Note: the PDK is modified. The flow below ran on ASAP7 with modified .lib files, in which the cells' delays, pin capacitances and power were randomly rescaled. The results are therefore not those of the original ASAP7. The other PDK files (.lef, .gds, wire RC) are unchanged.

`config.mk`:
```
export PLATFORM = asap7
export DESIGN_NAME = i2c_target
export DESIGN_NICKNAME = d
export VERILOG_FILES = /design/src/rtl/i2c_pkg.sv /design/src/rtl/i2c_sync_edge.sv /design/src/rtl/i2c_target.sv
export SDC_FILE = /design/constraint.sdc
export NUM_CORES = 1
export LEC_CHECK = 0
export BUFFER_PORTS_ARGS = -buffer_cell BUFx2_ASAP7_75t_R
export CORE_MARGIN = 2.5
export CORE_UTILIZATION = 50
export CORNER = TC
export DETAILED_ROUTE_END_ITERATION = 10
export PLACE_DENSITY_LB_ADDON = 0.3
export SLEW_MARGIN = 40
export SYNTH_ARGS = -nofsm -noshare
export SYNTH_HDL_FRONTEND = slang
export SYNTH_SLANG_ARGS = --single-unit
export TC_NLDM_LIB_FILES = /design/modified/asap7sc7p5t_AO_RVT_TT_nldm_211120.lib /design/modified/asap7sc7p5t_INVBUF_RVT_TT_nldm_220122.lib /design/modified/asap7sc7p5t_OA_RVT_TT_nldm_211120.lib /design/modified/asap7sc7p5t_SIMPLE_RVT_TT_nldm_211120.lib /design/modified/asap7sc7p5t_SEQ_RVT_TT_nldm_220123.lib
```
`constraint.sdc`:
```
# times in ps, capacitances in fF
create_clock -name clk -period 600 [get_ports clk]
set_clock_uncertainty 20 [all_clocks]
set_input_delay 120 -clock clk [delete_from_list [all_inputs] [get_ports clk]]
set_output_delay 120 -clock clk [all_outputs]
set_load 3 [all_outputs]
```
`src/rtl/i2c_pkg.sv`:
```
// Shared I2C definitions: target FSM state encoding and R/W bit values.
package i2c_pkg;

    typedef enum logic [2:0] {
        IDLE,
        ADDR,
        ADDR_ACK,
        WR_BYTE,
        WR_ACK,
        RD_BYTE,
        RD_ACK,
        IGNORE
    } i2c_tgt_state_t;

    // R/W bit in the address byte; the master block uses the same values.
    localparam logic I2C_RD = 1'b1;
    localparam logic I2C_WR = 1'b0;

endpackage

```
`src/rtl/i2c_sync_edge.sv`:
```
// Synchronizer for one asynchronous bus line plus edge detection on the
// synchronized level. Resets to 1 because an idle I2C line is pulled high.
module i2c_sync_edge #(
    parameter int SYNC_FF = 2
) (
    input  logic clk,
    input  logic rst,
    input  logic pad,
    output logic level,
    output logic rise,
    output logic fall
);

    logic [SYNC_FF-1:0] chain_q;
    logic               hist_q;

    // Shift the pad through the synchronizer chain, then one history flop.
    always_ff @(posedge clk) begin
        if (rst) begin
            chain_q <= '1;
            hist_q  <= 1'b1;
        end else begin
            chain_q <= {chain_q[SYNC_FF-2:0], pad};
            hist_q  <= chain_q[SYNC_FF-1];
        end
    end

    assign level = chain_q[SYNC_FF-1];
    assign rise  = level & ~hist_q;
    assign fall  = ~level & hist_q;

endmodule

```
`src/rtl/i2c_target.sv`:
```
// I2C target responding at one 7-bit address, exposing an 8-bit register
// space. Register port protocol: reg_we is a one-cycle strobe with no
// back-pressure; reg_addr/reg_wdata are valid in the strobe cycle and the
// external memory must accept the write in that cycle. reg_rdata is a
// combinational read of register[reg_addr], sampled whenever a byte is loaded.
module i2c_target
    import i2c_pkg::*;
#(
    parameter logic [6:0] I2C_ADDR = 7'h39,
    parameter int         SYNC_FF  = 2
) (
    input  logic           clk,
    input  logic           rst,
    input  logic           scl_in,
    input  logic           sda_in,
    output logic           sda_oe,
    output logic [7:0]     reg_addr,
    output logic [7:0]     reg_wdata,
    output logic           reg_we,
    input  logic [7:0]     reg_rdata,
    output logic           busy,
    output i2c_tgt_state_t dbg_state
);

    logic s_scl, s_sda, scl_rise, scl_fall, sda_rise, sda_fall;
    logic start_evt, stop_evt;

    i2c_tgt_state_t state;
    logic [7:0]     shift_q;
    logic [3:0]     bit_cnt;
    logic           ptr_phase;
    logic           rw_q;
    logic           inc_pend;
    logic           load_pend;
    logic [7:0]     byte_in;

    i2c_sync_edge #(.SYNC_FF(SYNC_FF)) u_scl (
        .clk   (clk),
        .rst   (rst),
        .pad   (scl_in),
        .level (s_scl),
        .rise  (scl_rise),
        .fall  (scl_fall)
    );

    i2c_sync_edge #(.SYNC_FF(SYNC_FF)) u_sda (
        .clk   (clk),
        .rst   (rst),
        .pad   (sda_in),
        .level (s_sda),
        .rise  (sda_rise),
        .fall  (sda_fall)
    );

    assign start_evt = s_scl & sda_fall;
    assign stop_evt  = s_scl & sda_rise;
    assign byte_in   = {shift_q[6:0], s_sda};
    assign dbg_state = state;

    // Protocol FSM: START/STOP first, then per-state bit handling on SCL edges.
    always_ff @(posedge clk) begin
        if (rst) begin
            state     <= IDLE;
            shift_q   <= 8'h00;
            bit_cnt   <= 4'd0;
            ptr_phase <= 1'b0;
            rw_q      <= I2C_WR;
            inc_pend  <= 1'b0;
            load_pend <= 1'b0;
            sda_oe    <= 1'b0;
            busy      <= 1'b0;
            reg_addr  <= 8'h00;
            reg_wdata <= 8'h00;
            reg_we    <= 1'b0;
        end else begin
            reg_we <= 1'b0;
            // Pointer advances the cycle after a write strobe so the strobe
            // carries the address the byte belongs to.
            if (inc_pend) begin
                reg_addr <= reg_addr + 8'd1;
                inc_pend <= 1'b0;
            end
            // Next read byte is fetched once the incremented pointer is visible.
            if (load_pend) begin
                shift_q   <= reg_rdata;
                load_pend <= 1'b0;
            end

            if (start_evt) begin
                state     <= ADDR;
                bit_cnt   <= 4'd0;
                shift_q   <= 8'h00;
                sda_oe    <= 1'b0;
                load_pend <= 1'b0;
            end else if (stop_evt) begin
                state     <= IDLE;
                sda_oe    <= 1'b0;
                busy      <= 1'b0;
                load_pend <= 1'b0;
            end else begin
                case (state)
                    ADDR: begin
                        if (scl_rise) begin
                            shift_q <= byte_in;
                            if (bit_cnt == 4'd7) begin
                                bit_cnt <= 4'd0;
                                if (byte_in[7:1] == I2C_ADDR) begin
                                    state <= ADDR_ACK;
                                    rw_q  <= byte_in[0];
                                end else begin
                                    state <= IGNORE;
                                end
                            end else begin
                                bit_cnt <= bit_cnt + 4'd1;
                            end
                        end
                    end
                    ADDR_ACK: begin
                        // sda_oe doubles as the "ACK already driven" marker.
                        if (scl_fall) begin
                            if (!sda_oe) begin
                                sda_oe <= 1'b1;
                                busy   <= 1'b1;
                            end else if (rw_q == I2C_RD) begin
                                sda_oe  <= ~reg_rdata[7];
                                shift_q <= {reg_rdata[6:0], 1'b0};
                                bit_cnt <= 4'd1;
                                state   <= RD_BYTE;
                            end else begin
                                sda_oe    <= 1'b0;
                                bit_cnt   <= 4'd0;
                                ptr_phase <= 1'b1;
                                state     <= WR_BYTE;
                            end
                        end
                    end
                    WR_BYTE: begin
                        if (scl_rise) begin
                            shift_q <= byte_in;
                            if (bit_cnt == 4'd7) begin
                                bit_cnt <= 4'd0;
                                state   <= WR_ACK;
                                if (ptr_phase) begin
                                    reg_addr  <= byte_in;
                                    ptr_phase <= 1'b0;
                                end else begin
                                    reg_wdata <= byte_in;
                                    reg_we    <= 1'b1;
                                    inc_pend  <= 1'b1;
                                end
                            end else begin
                                bit_cnt <= bit_cnt + 4'd1;
                            end
                        end
                    end
                    WR_ACK: begin
                        if (scl_fall) begin
                            if (!sda_oe) begin
                                sda_oe <= 1'b1;
                            end else begin
                                sda_oe <= 1'b0;
                                state  <= WR_BYTE;
                            end
                        end
                    end
                    RD_BYTE: begin
                        if (scl_fall) begin
                            if (bit_cnt == 4'd8) begin
                                sda_oe  <= 1'b0;
                                bit_cnt <= 4'd0;
                                state   <= RD_ACK;
                            end else begin
                                sda_oe  <= ~shift_q[7];
                                shift_q <= {shift_q[6:0], 1'b0};
                                bit_cnt <= bit_cnt + 4'd1;
                            end
                        end
                    end
                    RD_ACK: begin
                        if (scl_rise) begin
                            if (!s_sda) begin
                                reg_addr  <= reg_addr + 8'd1;
                                load_pend <= 1'b1;
                                state     <= RD_BYTE;
                            end else begin
                                sda_oe <= 1'b0;
                                state  <= IGNORE;
                            end
                        end
                    end
                    IDLE, IGNORE: begin
                    end
                    default: state <= IDLE;
                endcase
            end
        end
    end

endmodule
```
`asap7_excerpts/config.mk`:
```
# Excerpt of asap7/config.mk
# The design's config.mk overrides what is set with ?=.
export DONT_USE_CELLS          = *x1p*_ASAP7* *xp*_ASAP7*
export DONT_USE_CELLS          += SDF* ICG*
export IO_PLACER_H             ?= M4
export IO_PLACER_V             ?= M5
export MIN_ROUTING_LAYER       ?= M2
export MIN_CLK_ROUTING_LAYER   ?= M4
export MAX_ROUTING_LAYER       ?= M7
```
`asap7_excerpts/tech.lef`:
```
# Excerpt of asap7/lef/asap7_tech_1x_201209.lef
LAYER M2
  TYPE ROUTING ;
  DIRECTION HORIZONTAL ;
  WIDTH 0.018 ;
  PITCH 0.045 0.036 ;
END M2
LAYER M3
  TYPE ROUTING ;
  DIRECTION VERTICAL ;
  PITCH 0.036 ;
  WIDTH 0.018 ;
END M3
LAYER M4
  TYPE ROUTING ;
  DIRECTION HORIZONTAL ;
  PITCH 0.048 ;
  WIDTH 0.024 ;
END M4
LAYER M5
  TYPE ROUTING ;
  DIRECTION VERTICAL ;
  PITCH 0.048 ;
  WIDTH 0.024 ;
END M5
LAYER M6
  TYPE ROUTING ;
  DIRECTION HORIZONTAL ;
  PITCH 0.064 ;
  WIDTH 0.032 ;
END M6
LAYER M7
  TYPE ROUTING ;
  DIRECTION VERTICAL ;
  PITCH 0.064 ;
  WIDTH 0.032 ;
  TYPE ROUTING ;
  DIRECTION VERTICAL ;
END M7
# Excerpt of asap7/lef/asap7sc7p5t_28_R_1x_220121a.lef
SITE asap7sc7p5t
  CLASS CORE ;
  SIZE 0.054 BY 0.270 ;
END asap7sc7p5t
```
`asap7_excerpts/setRC.tcl`:
```
# Excerpt of asap7/setRC.tcl
# Resistance in kohm and capacitance in fF, per um of wire. Final timing uses extracted values instead.
set_layer_rc -layer M2 -resistance 4.62311E-02 -capacitance 1.84542E-01
set_layer_rc -layer M3 -resistance 3.63251E-02 -capacitance 1.53955E-01
set_layer_rc -layer M4 -resistance 2.03083E-02 -capacitance 1.89434E-01
set_layer_rc -layer M5 -resistance 1.93005E-02 -capacitance 1.71593E-01
set_layer_rc -layer M6 -resistance 1.18619E-02 -capacitance 1.76146E-01
set_layer_rc -layer M7 -resistance 1.25311E-02 -capacitance 1.47030E-01
set_wire_rc -signal -resistance 3.23151E-02 -capacitance 1.73323E-01
set_wire_rc -clock -resistance 5.13971E-02 -capacitance 1.44549E-01
```
`asap7_excerpts/modified/cells.lib`:
```
/* Modified .lib (not the original ASAP7 values) */
/* Excerpt of the modified library that the flow read. It holds, for a selection of cell families,
   the type with the most instances after synthesis of the first run. It also covers part of the
   worst setup path after layout of the first run. Delay tables are given for some arcs of that
   path, cut to the rows and columns near its slews and loads. The other tables are samples, cut to
   their first index points. All files have the units and conditions of the first. Other cells,
   attributes and tables are omitted. */
/* /design/modified/asap7sc7p5t_AO_RVT_TT_nldm_211120.lib (modified) */
library (asap7sc7p5t_AO_RVT_TT_nldm_211120) {
  delay_model : table_lookup;
  capacitive_load_unit (1,ff);
  leakage_power_unit : "1pW";
  time_unit : "1ps";
  voltage_unit : "1V";
  nom_voltage : 0.7;
  lu_table_template (delay_template_7x7_x1) {
    variable_1 : input_net_transition;
    variable_2 : total_output_net_capacitance;
  }
  power_lut_template (power_template_7x7_x1) {
    variable_1 : input_transition_time;
    variable_2 : total_output_net_capacitance;
  }
  cell (AO21x1_ASAP7_75t_R) {
    area : 0.08748;
    leakage_power () {
      value : 129.826;
    }
    pin (Y) {
      direction : output;
      function : "(A1 * A2) + (B)";
      timing () {
        related_pin : "A1";
        timing_sense : positive_unate;
        timing_type : combinational;
        cell_rise (delay_template_7x7_x1) {
          index_1 ("5, 10, 20");
          index_2 ("0.72, 1.44");
          values ( \
            "16.6602, 19.9302", \
            "17.7672, 21.0356", \
            "19.8007, 23.0725" \
          );
        }
      }
      internal_power () {
        related_pin : "B";
        when : "(!A1 * !A2)";
        rise_power (power_template_7x7_x1) {
          index_1 ("5, 10");
          index_2 ("0.72, 1.44");
          values ( \
            "0.15464, 0.160843", \
            "0.148275, 0.154128" \
          );
        }
      }
    }
    pin (A1) {
      direction : input;
      capacitance : 0.461501;
      rise_capacitance : 0.461501;
      fall_capacitance : 0.454408;
    }
    pin (A2) {
      direction : input;
      capacitance : 0.473117;
      rise_capacitance : 0.473117;
      fall_capacitance : 0.472776;
    }
    pin (B) {
      direction : input;
      capacitance : 0.473712;
      rise_capacitance : 0.468543;
      fall_capacitance : 0.473712;
    }
  }
}
/* /design/modified/asap7sc7p5t_INVBUF_RVT_TT_nldm_220122.lib (modified) */
library (asap7sc7p5t_INVBUF_RVT_TT_nldm_211120) {
  lu_table_template (delay_template_7x7_x1) {
    variable_1 : input_net_transition;
    variable_2 : total_output_net_capacitance;
  }
  cell (BUFx2_ASAP7_75t_R) {
    area : 0.0729;
    leakage_power () {
      value : 150.069;
    }
    pin (Y) {
      direction : output;
      function : "A";
      timing () {
        related_pin : "A";
        timing_sense : positive_unate;
        timing_type : combinational;
        cell_rise (delay_template_7x7_x1) {
          index_1 ("40, 80");
          index_2 ("1.44, 2.88, 5.76, 11.52");
          values ( \
            "26.5239, 29.7984, 35.638, 46.7298", \
            "33.5765, 36.9485, 42.8304, 53.9819" \
          );
        }
      }
    }
    pin (A) {
      direction : input;
      capacitance : 0.496879;
      rise_capacitance : 0.496879;
      fall_capacitance : 0.496834;
    }
  }
  cell (INVx1_ASAP7_75t_R) {
    area : 0.04374;
    leakage_power () {
      value : 92.5974;
    }
    pin (Y) {
      direction : output;
      function : "!A";
    }
    pin (A) {
      direction : input;
      capacitance : 0.495942;
      rise_capacitance : 0.495942;
      fall_capacitance : 0.495718;
    }
  }
  cell (INVx2_ASAP7_75t_R) {
    area : 0.05832;
    pin (Y) {
      direction : output;
      function : "!A";
      timing () {
        related_pin : "A";
        timing_sense : negative_unate;
        timing_type : combinational;
        cell_rise (delay_template_7x7_x1) {
          index_1 ("80, 160");
          index_2 ("2.88, 5.76, 11.52, 23.04");
          values ( \
            "23.1562, 32.3853, 45.7886, 65.8564", \
            "31.4376, 44.4235, 62.9696, 89.8518" \
          );
        }
      }
    }
    pin (A) {
      direction : input;
      capacitance : 0.954248;
      rise_capacitance : 0.954248;
      fall_capacitance : 0.953288;
    }
  }
}
/* /design/modified/asap7sc7p5t_OA_RVT_TT_nldm_211120.lib (modified) */
library (asap7sc7p5t_OA_RVT_TT_nldm_211120) {
  lu_table_template (delay_template_7x7_x1) {
    variable_1 : input_net_transition;
    variable_2 : total_output_net_capacitance;
  }
  cell (OA211x2_ASAP7_75t_R) {
    area : 0.11664;
    leakage_power () {
      value : 148.939;
    }
    pin (Y) {
      direction : output;
      function : "(A1 * B * C) + (A2 * B * C)";
      timing () {
        related_pin : "A1";
        timing_sense : positive_unate;
        timing_type : combinational;
        cell_rise (delay_template_7x7_x1) {
          index_1 ("5, 10");
          index_2 ("1.44, 2.88, 5.76");
          values ( \
            "25.0072, 28.987, 35.6316", \
            "26.3466, 30.3314, 36.9682" \
          );
        }
      }
    }
    pin (A1) {
      direction : input;
      capacitance : 0.492973;
      rise_capacitance : 0.487954;
      fall_capacitance : 0.492973;
    }
    pin (A2) {
      direction : input;
      capacitance : 0.522077;
      rise_capacitance : 0.521818;
      fall_capacitance : 0.522077;
    }
    pin (B) {
      direction : input;
      capacitance : 0.39775;
      rise_capacitance : 0.39775;
      fall_capacitance : 0.391424;
    }
    pin (C) {
      direction : input;
      capacitance : 0.408499;
      rise_capacitance : 0.408499;
      fall_capacitance : 0.399815;
    }
  }
}
/* /design/modified/asap7sc7p5t_SIMPLE_RVT_TT_nldm_211120.lib (modified) */
library (asap7sc7p5t_SIMPLE_RVT_TT_nldm_211120) {
  lu_table_template (delay_template_7x7_x1) {
    variable_1 : input_net_transition;
    variable_2 : total_output_net_capacitance;
  }
  power_lut_template (power_template_7x7_x1) {
    variable_1 : input_transition_time;
    variable_2 : total_output_net_capacitance;
  }
  cell (AND2x2_ASAP7_75t_R) {
    area : 0.08748;
    leakage_power () {
      value : 257.632;
    }
    pin (Y) {
      direction : output;
      function : "(A * B)";
      timing () {
        related_pin : "A";
        timing_sense : positive_unate;
        timing_type : combinational;
        cell_rise (delay_template_7x7_x1) {
          index_1 ("5, 10, 20");
          index_2 ("1.44, 2.88");
          values ( \
            "21.9762, 26.0286", \
            "23.3461, 27.3862", \
            "25.9569, 29.9901" \
          );
        }
      }
      internal_power () {
        related_pin : "B";
        rise_power (power_template_7x7_x1) {
          index_1 ("5, 10, 20");
          index_2 ("1.44, 2.88, 5.76");
          values ( \
            "0.168093, 0.175703, 0.183495", \
            "0.164846, 0.172373, 0.180344", \
            "0.158998, 0.163366, 0.170317" \
          );
        }
      }
    }
    pin (A) {
      direction : input;
      capacitance : 0.45916;
      rise_capacitance : 0.45916;
      fall_capacitance : 0.446598;
    }
    pin (B) {
      direction : input;
      capacitance : 0.500006;
      rise_capacitance : 0.499724;
      fall_capacitance : 0.500006;
    }
  }
  cell (NAND2x1_ASAP7_75t_R) {
    area : 0.08748;
    leakage_power () {
      value : 145.977;
    }
    pin (Y) {
      direction : output;
      function : "(!A) + (!B)";
      timing () {
        related_pin : "A";
        timing_sense : negative_unate;
        timing_type : combinational;
        cell_rise (delay_template_7x7_x1) {
          index_1 ("5, 10, 20");
          index_2 ("0.72, 1.44");
          values ( \
            "10.1696, 13.0745", \
            "11.8506, 14.8509", \
            "15.4357, 18.3794" \
          );
        }
      }
    }
    pin (A) {
      direction : input;
      capacitance : 1.00999;
      rise_capacitance : 1.00999;
      fall_capacitance : 0.97305;
    }
    pin (B) {
      direction : input;
      capacitance : 1.01014;
      rise_capacitance : 1.00862;
      fall_capacitance : 1.01014;
    }
  }
  cell (NOR2x1_ASAP7_75t_R) {
    area : 0.08748;
    leakage_power () {
      value : 128.839;
    }
    pin (Y) {
      direction : output;
      function : "(!A * !B)";
      timing () {
        related_pin : "A";
        timing_sense : negative_unate;
        timing_type : combinational;
        cell_rise (delay_template_7x7_x1) {
          index_1 ("5, 10, 20");
          index_2 ("0.72, 1.44, 2.88");
          values ( \
            "7.97669, 10.388, 15.1384", \
            "9.26898, 11.6994, 16.4744", \
            "11.3208, 14.0251, 18.8258" \
          );
        }
      }
    }
    pin (A) {
      direction : input;
      capacitance : 1.22166;
      rise_capacitance : 1.17577;
      fall_capacitance : 1.22166;
    }
    pin (B) {
      direction : input;
      capacitance : 1.24096;
      rise_capacitance : 1.24096;
      fall_capacitance : 1.23795;
    }
  }
  cell (OR3x1_ASAP7_75t_R) {
    area : 0.08748;
    leakage_power () {
      value : 127.435;
    }
    pin (Y) {
      direction : output;
      function : "(A) + (B) + (C)";
      timing () {
        related_pin : "A";
        timing_sense : positive_unate;
        timing_type : combinational;
        cell_rise (delay_template_7x7_x1) {
          index_1 ("5, 10");
          index_2 ("0.72, 1.44, 2.88");
          values ( \
            "11.8412, 14.5648, 19.7408", \
            "13.3326, 16.0511, 21.2352" \
          );
        }
      }
    }
    pin (A) {
      direction : input;
      capacitance : 0.561934;
      rise_capacitance : 0.561934;
      fall_capacitance : 0.559941;
    }
    pin (B) {
      direction : input;
      capacitance : 0.525409;
      rise_capacitance : 0.514656;
      fall_capacitance : 0.525409;
    }
    pin (C) {
      direction : input;
      capacitance : 0.525681;
      rise_capacitance : 0.513924;
      fall_capacitance : 0.525681;
    }
  }
  cell (XNOR2x2_ASAP7_75t_R) {
    area : 0.16038;
    leakage_power () {
      value : 245.998;
    }
    pin (Y) {
      direction : output;
      function : "(A * B) + (!A * !B)";
      timing () {
        related_pin : "A";
        timing_sense : positive_unate;
        timing_type : combinational;
        when : "B";
        cell_rise (delay_template_7x7_x1) {
          index_1 ("5, 10");
          index_2 ("1.44, 2.88, 5.76");
          values ( \
            "18.769, 21.9366, 27.3763", \
            "19.7586, 22.9258, 28.3665" \
          );
        }
      }
    }
    pin (A) {
      direction : input;
      capacitance : 0.894843;
      rise_capacitance : 0.890922;
      fall_capacitance : 0.894843;
    }
    pin (B) {
      direction : input;
      capacitance : 0.86512;
      rise_capacitance : 0.86512;
      fall_capacitance : 0.768908;
    }
  }
}
/* /design/modified/asap7sc7p5t_SEQ_RVT_TT_nldm_220123.lib (modified) */
library (asap7sc7p5t_SEQ_RVT_TT_nldm_220123) {
  lu_table_template (delay_template_7x7) {
    variable_1 : input_net_transition;
    variable_2 : total_output_net_capacitance;
  }
  power_lut_template (passive_power_template_7x1) {
    variable_1 : input_transition_time;
  }
  cell (DFFHQNx1_ASAP7_75t_R) {
    area : 0.2916;
    leakage_power () {
      value : 241.224;
    }
    pin (QN) {
      direction : output;
      function : "IQN";
    }
    pin (CLK) {
      direction : input;
      capacitance : 0.583925;
      rise_capacitance : 0.583594;
      fall_capacitance : 0.583925;
      internal_power () {
        when : "(!D * !QN)";
        fall_power (passive_power_template_7x1) {
          index_1 ("5, 10");
          values ( \
            "0.889447, 0.884128" \
          );
        }
      }
    }
    pin (D) {
      direction : input;
      capacitance : 0.687351;
      rise_capacitance : 0.687351;
      fall_capacitance : 0.683518;
    }
    ff (IQN,IQNN) {
      clocked_on : "CLK";
      next_state : "!D";
    }
  }
  cell (DFFHQNx2_ASAP7_75t_R) {
    area : 0.30618;
    pin (QN) {
      direction : output;
      function : "IQN";
      timing () {
        related_pin : "CLK";
        timing_sense : non_unate;
        timing_type : rising_edge;
        cell_fall (delay_template_7x7) {
          index_1 ("20, 40, 80");
          index_2 ("11.52, 23.04, 46.08");
          values ( \
            "131.291, 163.035, 219.685", \
            "139.45, 171.179, 227.815", \
            "150.712, 182.52, 239.124" \
          );
        }
      }
    }
    pin (CLK) {
      direction : input;
      capacitance : 0.584077;
      rise_capacitance : 0.584077;
      fall_capacitance : 0.583655;
    }
    pin (D) {
      direction : input;
      capacitance : 0.687606;
      rise_capacitance : 0.687606;
      fall_capacitance : 0.683725;
    }
    ff (IQN,IQNN) {
      clocked_on : "CLK";
      next_state : "!D";
    }
  }
}
```
# results with the modified .lib
## Word-level counts from Yosys, hierarchy flattened

Index checks and enable logic that the tools add are counted.

| storage, ports and cells | value |
|---|---|
| logic and storage cells | 157 |
| output and inout bits | 22 |
| ROM bits | 0 |
| register bits after elaboration | 43 |
| RAM bits | 0 |
| memories | 0 |
| bits in latches | 0 |

| cells by class | value |
|---|---|
| divide/modulo/power cells | 0 |
| reductions and logical operators | 20 |
| bitwise gates (word level) | 19 |
| $mul | 0 |
| $lt $le $gt $ge | 0 |
| equality and inequality tests | 35 |
| mux-type cells | 65 |
| shift operators | 0 |
| add/sub/neg operators | 2 |

Operators with widths:

| cell | count |
|---|---|
| $mux W8 | 16 |
| $ne A4 B4 Y1 const B | 11 |
| $mux W3 | 13 |
| $mux W4 | 6 |
| $ne A2 B2 Y1 const B | 12 |
| $pmux W8 S3 | 1 |
| $reduce_and A12 Y1 | 2 |
| $reduce_and A6 Y1 | 4 |
| $mux W1 | 23 |
| $pmux W3 S6 | 1 |
| $pmux W8 S2 | 1 |
| $not A1 Y1 | 13 |
| $pmux W4 S3 | 1 |
| $eq A3 B3 Y1 const B | 3 |
| $add A8 B1 Y8 const B | 1 |
| $reduce_and A8 Y1 | 1 |
| $reduce_bool A8 Y1 | 1 |
| $eq A7 B6 Y1 const B | 1 |
| $and A1 B1 Y1 | 6 |
| $eq A3 B2 Y1 const B | 2 |
| $ne A2 B1 Y1 const B | 3 |
| $reduce_bool A2 Y1 | 3 |
| $reduce_bool A6 Y1 | 1 |
| $reduce_or A6 Y1 | 1 |
| 13 further kinds | 14 |

## Longest topological paths before layout

Gate-level depths: netlist of the first run.

| depth | value |
|---|---|
| depth in word-level cells | 8 |
| depth in mapped cells | 8 |

## Hierarchy

A second synthesis of the first run with hierarchy kept.

| unflattened totals | value |
|---|---|
| cells, all modules | 359 |
| area, all modules | 43.069 um2 |

By module, submodules not included:

| module | cells an instance | area each (um2) | instances |
|---|---|---|---|
| i2c_target | 339 | 40.037 | 1 |
| i2c_sync_edge | 10 | 1.516 | 2 |

## Worst setup path before layout of the first run

Ideal clock, no wire load.

| path | value |
|---|---|
| kind | reg2reg |
| from | reg bit_cnt[0] |
| to | reg state[2], in the netlist dbg_state[2] |
| required time | 550.5 ps |
| cell stages (with the launch flop) | 9 |
| setup slack | 262.5 ps |
| arrival time | 288.0 ps |
| path buffers | 2 |
| setup time | 29.5 ps |
| clock period less this slack | 337.5 ps |
| path through | DFFHQNx1 > OR3x1 > OR2x2 > BUFx6f > AND2x2 > OR5x1 > BUFx3 > NAND2x1 > AND3x2 |

| between the ends | value |
|---|---|
| longest elaborated chain between the ends | 3 |
| elaborated cells between the ends (all ways) | 6 |
| classes of those cells | 5 x eq/ne; 1 x reduce/logical |

Ends and longest elaborated chain:

| item | line | text |
|---|---|---|
| from (decl) | i2c_target.sv:30 | `logic [3:0] bit_cnt;` |
| from (signal assigned) | i2c_target.sv:114 | `bit_cnt <= bit_cnt + 4'd1;` |
| from (signal assigned) | i2c_target.sv:152 | `bit_cnt <= bit_cnt + 4'd1;` |
| from (signal assigned) | i2c_target.sv:175 | `bit_cnt <= bit_cnt + 4'd1;` |
| $eq A4 B4 Y1 / $eq A4 B3 Y1 (equally long branches) | i2c_target.sv:168, i2c_target.sv:105, i2c_target.sv:140 |  |
| $ne A2 B2 Y1 (no source line) | - |  |
| $reduce_and A12 Y1 (no source line) (*) | - |  |
| to (signal assigned) | i2c_target.sv:162 | `state <= WR_BYTE;` |
| to (signal assigned) | i2c_target.sv:171 | `state <= RD_ACK;` |
| to (signal assigned) | i2c_target.sv:184 | `state <= RD_BYTE;` |
| to (decl) | i2c_target.sv:28 | `i2c_tgt_state_t state;` |

Every way passes the cells marked *; elsewhere a longest branch is shown, timed or not.
A chain may end at the register's enable or synchronous reset.

## Worst setup path after layout of the first run

| path | value |
|---|---|
| from | reg state[1], in the netlist dbg_state[1] |
| to | out dbg_state[1] |

RTL lines:

| item | line | text |
|---|---|---|
| from (signal assigned) | i2c_target.sv:63 | `state <= IDLE;` |
| from (signal assigned) | i2c_target.sv:90 | `state <= ADDR;` |
| from (signal assigned) | i2c_target.sv:96 | `state <= IDLE;` |
| to (decl) | i2c_target.sv:22 | `output i2c_tgt_state_t dbg_state` |

No word-level cell between the ends.

## The excerpt's cells in the synthesized netlist of the first run

Instances and area:

| library cell | count | total area (um2) |
|---|---|---|
| DFFHQNx1 | 43 | 12.539 |
| INVx1 | 40 | 1.750 |
| AND2x2 | 25 | 2.187 |
| AO21x1 | 25 | 2.187 |
| NAND2x1 | 22 | 1.925 |
| BUFx2 | 19 | 1.385 |
| OR3x1 | 17 | 1.487 |
| OA211x2 | 12 | 1.400 |
| NOR2x1 | 10 | 0.875 |
| XNOR2x2 | 9 | 1.443 |
| INVx2 | 3 | 0.175 |
| other types (26) | 121 | 14.041 |
| all cells | 346 | 41.393 |

## Slew, load and delay along the final worst setup path of the first run

Loads are pin plus wire capacitance. Wire resistance can move a delay away from a plain table lookup.

| start of the path | value |
|---|---|
| kind | reg2out |
| launch clock arrival | 57.5 ps |

Arcs:

| library cell | timing arc | edge in and out | wire delay to the input (ps) | slew at the input (ps) | load capacitance (fF) | cell delay (ps) | output arrival (ps) |
|---|---|---|---|---|---|---|---|
| DFFHQNx2 | CLK -> QN | rise -> fall | 0.0 | 50.3 | 15.24 | 151.6 | 209.1 |
| INVx2 | A -> Y | fall -> rise | 0.8 | 107.4 | 8.04 | 42.0 | 251.9 |
| BUFx2 | A -> Y | rise -> rise | 1.0 | 53.3 | 3.36 | 33.0 | 285.8 |

| end of the path | value |
|---|---|
| arrival time | 286.2 ps |
| required time | 460.0 ps |
| setup slack | 173.8 ps |

# results with the modified .lib
==> metrics.txt, run 1 <==
clock share of power=18.9%; wire length of the first global-routing pass=1.37 mm; number of sinks on the clock net=between 40 and 50; nets=between 300 and 400; maximum fanout encountered on the critical timing path=18; R2R setup slack=between 150 and 200 ps; sequential fraction of the synthesis area=a little under a third; number of warnings reported in the yosys synthesis log=1; CTS tree=done; total count of max-transition violations in the final report=0; GRT Total Usage=5.23%; Synth Cell Area=~41 sq um; floorplan die width=14.1 microns; RSZ-0062 raised after global routing=no; Num CTS Buffers=5; classification of the worst-slack hold path=flip-flop to flip-flop; switching power=roughly 84 uW; level count of the clock H-tree=2; Syn Inst Count=346; required time of the critical path=approximately 460 ps; launching element type of the critical path=flip-flop; Synth Net Count=between 300 and 400; #FFs+latches synth=between 40 and 50; worst setup path category=flip-flop to output port; synthesis-to-finish area growth=7.64%; achievable frequency=2350 MHz; final RePlAce weighted congestion=0.567; remaining antenna violation count=0; Post-Synthesis Mean Instance Area=0.120 sq um; number of failing hold endpoints at the final stage=0; CTS clk-pin slew, worst paths=50 ps; number of buffers inserted to repair setup after CTS=0; HPWL after detailed placement=676 microns; peak supply drop=between 0.0015 and 0.002 V; # hold bufs at CTS=0; total gr overflow=0; Initial Utilization=53.1%; Via density=7.44; Least-Margin Pin Slew=157 ps; vias in the first global route=2809; count of endpoints failing setup in the final report=0; Worst slew margin=50.9%; Setup crit end kind=output port; Top Ports=34; post-layout util=57.2%; detailed-route wire length=880 microns; fin worst setup slack=about 170 ps; reported leakage power=52.2 nW; post-CTS sizing=0; 1st-iter DRT viols=around 110; largest net degree at the start of global routing=22; placeable core area=77.9 sq um; worst slack at placement=203 ps; sum of negative setup slack=0 ps; final std cell area, no fill=44.6 sq um; post-detailed-route wirelength per cell=2.09 microns; TritonRoute pass-1 iters=3; outcome=finished clean; overall die height=14.1 microns; Worst Path Arrival=286 ps; antenna diode count=0; Int Pwr=191 uW; Clock Root Buffer=BUFx2_ASAP7_75t_R; Final period util=71.0%; clk buf depth=2; Flop pwr share=55.8%; placed standard-cell area=approximately 43 sq um; area of the die=199 sq um; share of total power consumed by net switching=30.5%; input/output buffers=33; share of cells above drive strength 1=35.5%; max cap viols=0; count of distinct cell types in the synthesized netlist=37; Vias=~3.1k; Placement Rows=32; insertion delay to the later sink of the worst-skew pair=59 ps; Logic pwr share=between 20% and 30%; # fillers=around 440; DRC violations left=0; final critical-path required period=426 ps; Power Density=6180 nW/um^2
==> cell usage in the layout (no fill, tap or decap), drive strengths merged <==
cell type / count
AND2: 26
OA21: 12
XNOR2: 9
AND4: 5
OR2: 9
OA211: 12
AND5: 2
OR4: 4
NAND2: 22
INV: 45
NOR2: 10
BUF: 38
XOR2: 3
OA22: 2
AOI21: 2
AO222: 1
AO22: 11
AO21: 25
OR3: 18
AND3: 16
CKINVDC: 3
AO32: 17
AO221: 8
OR5: 2
AOI211: 5
DFFHQN: 43
NAND3: 1
OAI21: 7
==> cells in the mapped netlist, drive strengths merged <==
library cell	instances	area, sq um
AND2	26	2.33
AND3	16	1.44
AND4	5	0.525
AND5	2	0.233
AO21	25	2.19
AO22	11	1.44
AO221	8	1.17
AO222	1	0.175
AO32	17	1.98
AOI21	2	0.233
AOI211	5	0.875
BUF	29	2.46
DFFHQN	43	12.5
INV	45	2.07
NAND2	22	1.92
NAND3	1	0.160
NOR2	10	0.875
OA21	12	1.22
OA211	12	1.40
OA22	2	0.292
OAI21	7	0.816
OR2	9	0.875
OR3	18	1.59
OR4	4	0.408
OR5	2	0.233
XNOR2	9	1.44
XOR2	3	0.481
==> state kept, by name (all words and copies together) (netlist names), 2 cells and up <==
name	flops
u_sda.chain_q	2
bit_cnt	4
dbg_state	3
reg_wdata	8
u_scl.chain_q	2
shift_q	8
reg_addr	8
==> worst paths after layout <==
| kind | start | endpoint | cells past startpoint |
|---|---|---|---|
| worst max-delay path | dbg_state[1] | dbg_state[1] | 2 |
| worst min-delay path | u_sda.chain_q[0] | u_sda.chain_q[1] | 1 |
| worst max register to register | dbg_state[0] | dbg_state[2] | 6 |
| worst min register to register | u_sda.chain_q[0] | u_sda.chain_q[1] | 1 |
==> per-layer routing <==
| layer | routed length, microns | vias to the layer above | track usage (%) |
|---|---|---|---|
| M7 | 0 | - | 0 |
| M6 | 0 | 0 | 0 |
| M5 | 19 | 0 | 0.960 |
| M4 | 106 | 23 | 2.03 |
| M3 | 423 | 229 | 10.4 |
| M2 | 330 | 1653 | 11.8 |
| M1 | - | 1235 | - |
==> cells by family after synthesis <==
family	count (synthesis)	share of synthesized area (%)
buffers and inverters	74	11.0
DFF	43	30.3
AOI/OAI and AO/OA	102	28.5
and+or+nand+nor	115	25.6
xor gates and xnor gates	12	4.65
==> power by group through the flow <==
stage | Sequential, mW | Clock (mW) | Combinational (mW)
after global placement | 0.159 | 0 | 0.0689
after floorplan | 0.152 | 0 | 0.0695
final | 0.154 | 0.0521 | 0.0697
after CTS | 0.153 | 0.0524 | 0.0693
after detailed placement | 0.159 | 0 | 0.0691
after global routing | 0.154 | 0.0549 | 0.0732
==> through the flow <==
stage / hold slack, ps / cells / total power, mW
after global placement: 43.6 / 414 / 0.228
after detailed placement: 44.0 / 414 / 0.228
after CTS: 41.8 / 422 / 0.275
after floorplan: 43.4 / 346 / 0.222
after global routing: 40.0 / 422 / 0.282
final: 42.3 / 422 / 0.275
==> cell type report <==
class	count	area, sq um	share of cell area (%)
flip-flops and latches	43	12.6	28.2
repair buffers	33	2.41	5.40
clock buffers	5	0.365	0.818
well taps	64	1.87	4.19
clock inverters	3	0.962	2.16
inverters	45	2.07	4.65
multi-input cells	229	24.3	54.6
==> worst max-delay path, stage by stage (launching register included) <==
cell and delay, ps:
DFFHQNx2_ASAP7_75t_R 152, INVx2_ASAP7_75t_R 42, BUFx2_ASAP7_75t_R 33
Note: power is estimated with default switching activity, not from simulation.
==> inputs of run 2 (changes only) <==
Clock period 600 ps to 408 ps, I/O delays scaled along.
# results with the modified .lib
==> run 2 against run 1 <==
Largest cell class unchanged. Design area increased by 0.29%. Highest routed layer unchanged. Flip-flop and latch count did not move. Total power is 47% higher.
==> metrics.txt, run 2 (same netlist as run 1, synthesis figures left out) <==
Worst slew margin=71.1% (+20 points); worst setup path category=flip-flop to flip-flop; Setup crit end kind=flip-flop; max cap viols=0 (unchanged); share of cells above drive strength 1=36.0% (+0.51 points); clk buf depth=2 (unchanged); CTS tree=done; final critical-path required period=365 ps; Least-Margin Pin Slew=92.5 ps (-64.6 ps); cell with the largest stage delay on the worst path=DFFHQNx1_ASAP7_75t_R; Top Ports=34 (unchanged); placed cells=420 (+1.4%); classification of the worst-slack hold path=primary input to flip-flop; Worst Reg2Reg Path Length in Cells=7 (+1); 1st-iter DRT viols=100 (-12%); maximum fanout encountered on the critical timing path=16 (-2); GRT Total Usage=5.44% (+0.20 points); instance count along the most critical hold path=2 (+1); Num CTS Buffers=5 (unchanged); most frequent cells in the layout=DFFHQNx1_ASAP7_75t_R, INVx1_ASAP7_75t_R, BUFx2_ASAP7_75t_R, AND2x2_ASAP7_75t_R, AO21x1_ASAP7_75t_R; critical-path cell list=BUFx6f -> NOR2x1 -> AND2x2 -> AO32x1 -> OR5x1 -> NAND2x1 -> AND3x2; DRC violations left=0 (unchanged); Initial Utilization=53.1% (unchanged); Placement Rows=32 (unchanged); placed standard-cell area=43.8 sq um (+1.3%); number of buffers inserted to repair setup after CTS=0 (unchanged); post-detailed-route wirelength per cell=2.11 microns (+1.1%); synthesis-to-finish area growth=7.96%; register area=12.5 sq um (-0.23%); final RePlAce weighted congestion=0.559 (-1.3%); input/output buffers=33 (unchanged); HPWL after detailed placement=682 microns (+0.86%); placeable core area=77.9 sq um (unchanged); endpoint of the worst hold-timing path=u_sda.chain_q[0]; Design Power=406 uW (+47%); Worst Hold Slack=5.63 ps (-36.6 ps); fin worst setup slack=42.9 ps (-131 ps); post-CTS sizing=0 (unchanged); Crit Reg-Reg Startpoint=dbg_state[2]; detailed-route wire length=902 microns (+2.5%); sum of negative setup slack=0 ps (unchanged); vias in the first global route=2966 (+5.6%); most common cell after layout, fill and taps aside=DFFHQNx1_ASAP7_75t_R; area of the die=199 sq um (unchanged); R2R setup slack=43 ps (-150 ps); Worst Path Arrival=386 ps (+100 ps); overall die height=14.1 microns (unchanged); capture instance of the worst register-to-register path=dbg_state[1]; outcome=finished clean; Clock Root Buffer=BUFx2_ASAP7_75t_R; level count of the clock H-tree=2 (unchanged); Power Density=9080 nW/um^2 (+47%); leading registers by flop count=reg_addr (8), reg_wdata (8), shift_q (8); total gr overflow=0 (unchanged); total count of max-transition violations in the final report=0 (unchanged); Vias=3272 (+4.2%); reported leakage power=53.1 nW (+1.8%); antenna diode count=0 (unchanged); Via density=7.64 (+2.7%); launching element type of the critical path=flip-flop; hold_sp=sda_in; Final period util=89.5%; peak supply drop=0.00257 V (+57%); CTS clk-pin slew, worst paths=53 ps (+2 ps); RSZ-0062 raised after global routing=no; TritonRoute pass-1 iters=4 (+1); insertion delay to the later sink of the worst-skew pair=59 ps (about the same); remaining antenna violation count=0 (unchanged); number of sinks on the clock net=43 (unchanged); required time of the critical path=429 ps (-31 ps); combined area of the multi-input logic cells=24.3 sq um (unchanged); floorplan die width=14.1 microns (unchanged); worst slack at placement=54.4 ps (-149 ps); # fillers=441 (-0.45%); post-layout util=57.4% (+0.17 points); count of endpoints failing setup in the final report=0 (unchanged); largest net degree at the start of global routing=19 (-14%); final std cell area, no fill=44.7 sq um (+0.29%); achievable frequency=2740 MHz; Worst path max stage delay=110 ps (-42 ps); wire length of the first global-routing pass=1.44 mm (+4.7%); number of failing hold endpoints at the final stage=0 (unchanged); # hold bufs at CTS=0 (unchanged); non-filler cells, final=428 (+1.4%); nets=375 (+1.6%)
## run 2: cell count changes in the layout (fill, tap and decap cells not counted), moves of 2 or more
cell,change
BUFx3_ASAP7_75t_R,+5
DFFHQNx1_ASAP7_75t_R,+2
DFFHQNx2_ASAP7_75t_R,-2
CKINVDCx5p33_ASAP7_75t_R,-2
## run 2: layout make-up
type / instances / area share (%)
clock buffers: 5 / 0.816
repair buffers: 39 / 6.69
inverters: 45 / 4.63
well taps: 64 / 4.18
multi-input cells: 229 / 54.4
clock inverters: 3 / 1.21
flip-flops and latches: 43 / 28.1
## run 2: critical path: cells and delay by family, from the launching register on
| family | cells | cell delay (ps) |
|---|---|---|
| compound gates | 1 | 31 |
| simple gates | 5 | 150 |
| buf+inv | 1 | 35 |
| flops | 1 | 110 |
## run 2: routing by layer
metal  up-vias  wire length, microns  GRT usage (%)
M1        1247                     -              -
M6           0                     0              0
M5           0                    19           1.06
M7           -                     0              0
M2        1778                   340           12.3
M4          28                    98           1.97
M3         219                   444           10.9
## run 2: power by group
part	internal (mW)	total [mW]	switching, mW
clock network	0.0201	0.0738	0.0537
registers	0.208	0.217	0.00848
logic	0.0545	0.115	0.0607
## run 2: how the worst max path moves through the flow
stage / start / to / cells after the start
floorplan: bit_cnt[0] / dbg_state[2] / 8
global placement: dbg_state[2] / dbg_state[2] / 7
finish: dbg_state[2] / dbg_state[1] / 7
global route: dbg_state[2] / dbg_state[1] / 7
CTS: dbg_state[2] / dbg_state[1] / 7
detailed placement: dbg_state[2] / dbg_state[2] / 7
==> inputs of run 3 (changes only) <==
--- a/config.mk
+++ b/config.mk
@@ -16,2 +16,4 @@
 export SYNTH_HDL_FRONTEND = slang
+export SYNTH_HIERARCHICAL = 1
+export SYNTH_MINIMUM_KEEP_SIZE = 0
 export SYNTH_SLANG_ARGS = --single-unit
--- a/constraint.sdc
+++ b/constraint.sdc
@@ -5,2 +5,2 @@
 set_output_delay 81.6 -clock clk [all_outputs]
-set_load 3 [all_outputs]
+set_load 0.5 [all_outputs]
# results with the modified .lib
==> run 3 against run 2 <==
Total power fell by 28%. Routed wire length rose by 5.9%. Sequential power fell by 11%. Die area rose by 2.6%. Global-route usage barely moved. Flip-flop and latch count did not move. Cell count rose by 3.3%. Register-to-register slack improved by 11 ps. Sequential share of layout area fell by 1.3 points. Critical path type unchanged. Clock-buffer cell count did not move.
==> metrics.txt, run 3 <==
count of endpoints failing setup in the final report=0 (unchanged); achievable frequency=2820 MHz (+3.1%); final RePlAce weighted congestion=0.543 (-2.8%); DRC violations left=0 (unchanged); Worst path max stage delay=123 ps (+13 ps); maximum fanout encountered on the critical timing path=7 (-9); 1st-iter DRT viols=73 (-27%); M4 routed wirelength=105 microns (+7.1%); number of sinks on the clock net=43 (unchanged); adder-cell share of the synthesized area=0% (unchanged); critical-path cell list=NOR2x1 -> AND5x1 -> OA33x2 -> OA222x2 -> OAI22x1; detailed-route wire length=955 microns (+5.9%); Num CTS Buffers=5 (unchanged); Placement Rows=33 (+3.1%); Synth Net Count=371 (+3.6%); count of distinct cell types in the synthesized netlist=40 (+8.1%); antenna diode count=0 (unchanged); post-detailed-route wirelength per cell=2.16 microns (+2.5%); total gr overflow=0 (unchanged); most frequent cells in the layout=INVx1_ASAP7_75t_R, DFFHQNx1_ASAP7_75t_R, BUFx2_ASAP7_75t_R, NAND2x1_ASAP7_75t_R, AND2x2_ASAP7_75t_R; reported leakage power=57.1 nW (+7.5%); Vias=3367 (+2.9%); number of warnings reported in the yosys synthesis log=34 (+33); synthesis-to-finish area growth=8.90%; Design Power=293 uW (-28%); nets=387 (+3.2%); number of buffers inserted to repair setup after CTS=0 (unchanged); Worst Reg2Reg Path Length in Cells=5 (-2); hold_sp=scl_in; overall die height=14.3 microns (+1.3%); Initial Utilization=52.3% (-0.78 points); floorplan die width=14.3 microns (+1.3%); insertion delay to the later sink of the worst-skew pair=59 ps (about the same); placed standard-cell area=45.6 sq um (+4.1%); vias in the first global route=3005 (+1.3%); TritonRoute pass-1 iters=4 (unchanged); post-synthesis xor/xnor area fraction=3.35% (-1.3 points); cell taking the most area after synthesis=DFFHQNx1_ASAP7_75t_R; capture instance of the worst register-to-register path=reg_addr[7]; share of cells above drive strength 1=36.4% (+0.45 points); max cap viols=0 (unchanged); sum of negative setup slack=0 ps (unchanged); Synth Cell Area=43.1 sq um (+4.0%); wl on M2=364 microns (+7.1%); sequential fraction of the synthesis area=29.1% (-1.2 points); fraction of the mapped netlist area in compound gates=30.0% (+1.5 points); dominant cell by count in the synthesized netlist=INVx1_ASAP7_75t_R; combined area of the multi-input logic cells=26.0 sq um (+7.0%); Crit Reg-Reg Startpoint=bit_cnt[1]; leading registers by flop count=reg_addr (8), reg_wdata (8), shift_q (8); total count of max-transition violations in the final report=0 (unchanged); register area=12.5 sq um (unchanged); dominant synthesized flop cell=DFFHQNx1_ASAP7_75t_R; clk buf depth=2 (unchanged); wire length of the first global-routing pass=1.50 mm (+4.1%); #FFs+latches synth=43 (unchanged); routed length on M3=454 microns (+2.3%); required time of the critical path=426 ps (-3 ps); number of failing hold endpoints at the final stage=0 (unchanged); Post-Synthesis Mean Instance Area=0.120 sq um (+0.28%); post-layout util=57.0% (-0.35 points); Least-Margin Pin Slew=95.7 ps (+3.15 ps); CTS tree=done; final critical-path required period=354 ps (-11.0 ps); input/output buffers=33 (unchanged); post-synthesis simple-gate area fraction=27.1% (+1.5 points); largest family of logic cells by synthesized area=compound AO/OA/AOI/OAI gates; top-area cell type share of the netlist area=29.1% (-1.2 points); area of the die=204 sq um (+2.6%); outcome=finished clean; Worst Path Arrival=372 ps (-14 ps); Clock Root Buffer=BUFx2_ASAP7_75t_R; top cells by instance count after synthesis=INVx1_ASAP7_75t_R, DFFHQNx1_ASAP7_75t_R, NAND2x1_ASAP7_75t_R, AND2x2_ASAP7_75t_R, BUFx2_ASAP7_75t_R; remaining antenna violation count=0 (unchanged); placeable core area=82.3 sq um (+5.6%); CTS clk-pin slew, worst paths=53 ps (about the same); Power Density=6250 nW/um^2 (-31%); cell with the largest stage delay on the worst path=DFFHQNx1_ASAP7_75t_R; classification of the worst-slack hold path=primary input to flip-flop; level count of the clock H-tree=2 (unchanged); largest cells by area after synthesis=DFFHQNx1_ASAP7_75t_R, NAND2x1_ASAP7_75t_R, AND2x2_ASAP7_75t_R; share of synthesized registers carrying an async set or reset=0% (unchanged); final std cell area, no fill=46.9 sq um (+5.0%); Syn Inst Count=359 (+3.8%); HPWL after detailed placement=729 microns (+7.0%); post-CTS sizing=0 (unchanged); R2R setup slack=54 ps (+11 ps); # hold bufs at CTS=0 (unchanged); largest net degree at the start of global routing=20 (+1); RSZ-0062 raised after global routing=no; most common cell after layout, fill and taps aside=INVx1_ASAP7_75t_R; instance count along the most critical hold path=2 (unchanged); launching element type of the critical path=flip-flop; # fillers=470 (+6.6%); peak supply drop=0.00265 V (+2.9%); Top Ports=34 (unchanged); Worst slew margin=70.1% (-0.99 points); worst setup path category=flip-flop to flip-flop; endpoint of the worst hold-timing path=u_scl/chain_q[0]; Via density=7.62 (-0.36%); GRT Total Usage=5.42% (-0.014 points); Final period util=86.8% (-2.7 points); Setup crit end kind=flip-flop
==> run 3: metrics by stage <==
| stage | cells | hold WS, ps | worst slack, ps |
|---|---|---|---|
| global route | 442 | 0.186 | 46.0 |
| finish | 442 | 4.57 | 53.9 |
| CTS | 442 | 3.22 | 56.2 |
| floorplan | 359 | 43.0 | 60.3 |
| detailed placement | 434 | 43.9 | 62.7 |
| global placement | 434 | 44.1 | 64.6 |
==> run 3: worst max path at each step <==
stage	startpoint	endpoint	slack (ps)	cells past startpoint
floorplan	u_scl/chain_q[1]	reg_addr[5]	60	9
global placement	u_sda/chain_q[1]	reg_wdata[1]	65	6
detailed placement	u_sda/chain_q[1]	reg_wdata[6]	63	6
CTS	u_sda/chain_q[1]	reg_wdata[0]	56	6
global route	u_sda/chain_q[1]	reg_wdata[0]	46	6
finish	bit_cnt[1]	reg_addr[7]	54	5
==> run 3: layer usage <==
layer  GRT usage [%]  part of all wire (%)
M7                 0                     0
M6                 0                     0
M5              1.29                   3.0
M4              1.93                    11
M3              10.7                    48
M2              12.3                    38
==> run 3: where the power goes <==
group,internal (mW),leakage [nW],switching (mW),total (mW)
Combinational,0.00876,46.0,0.0128,0.0216
Sequential,0.193,9.88,0.00116,0.194
Clock,0.0216,1.27,0.0558,0.0773
==> run 3: critical path, delay by kind of cell (launching register included) <==
kind | cells | cell delay (ps)
flops | 1 | 123
compound gates | 3 | 98
simple gates | 2 | 90
==> run 3: cell type report <==
class,count,area share [%]
tap,66,4.10
timing repair buffer,38,6.06
clock buffer,5,0.777
multi-input combinational,239,55.5
clock inverter,3,2.05
inverter,48,4.79
sequential,43,26.7
==> run 3: kinds of logic after synthesis <==
group           after synthesis
buf+inv                      77
flops                        43
compound gates              105
simple gates                125
xor+xnor                      9
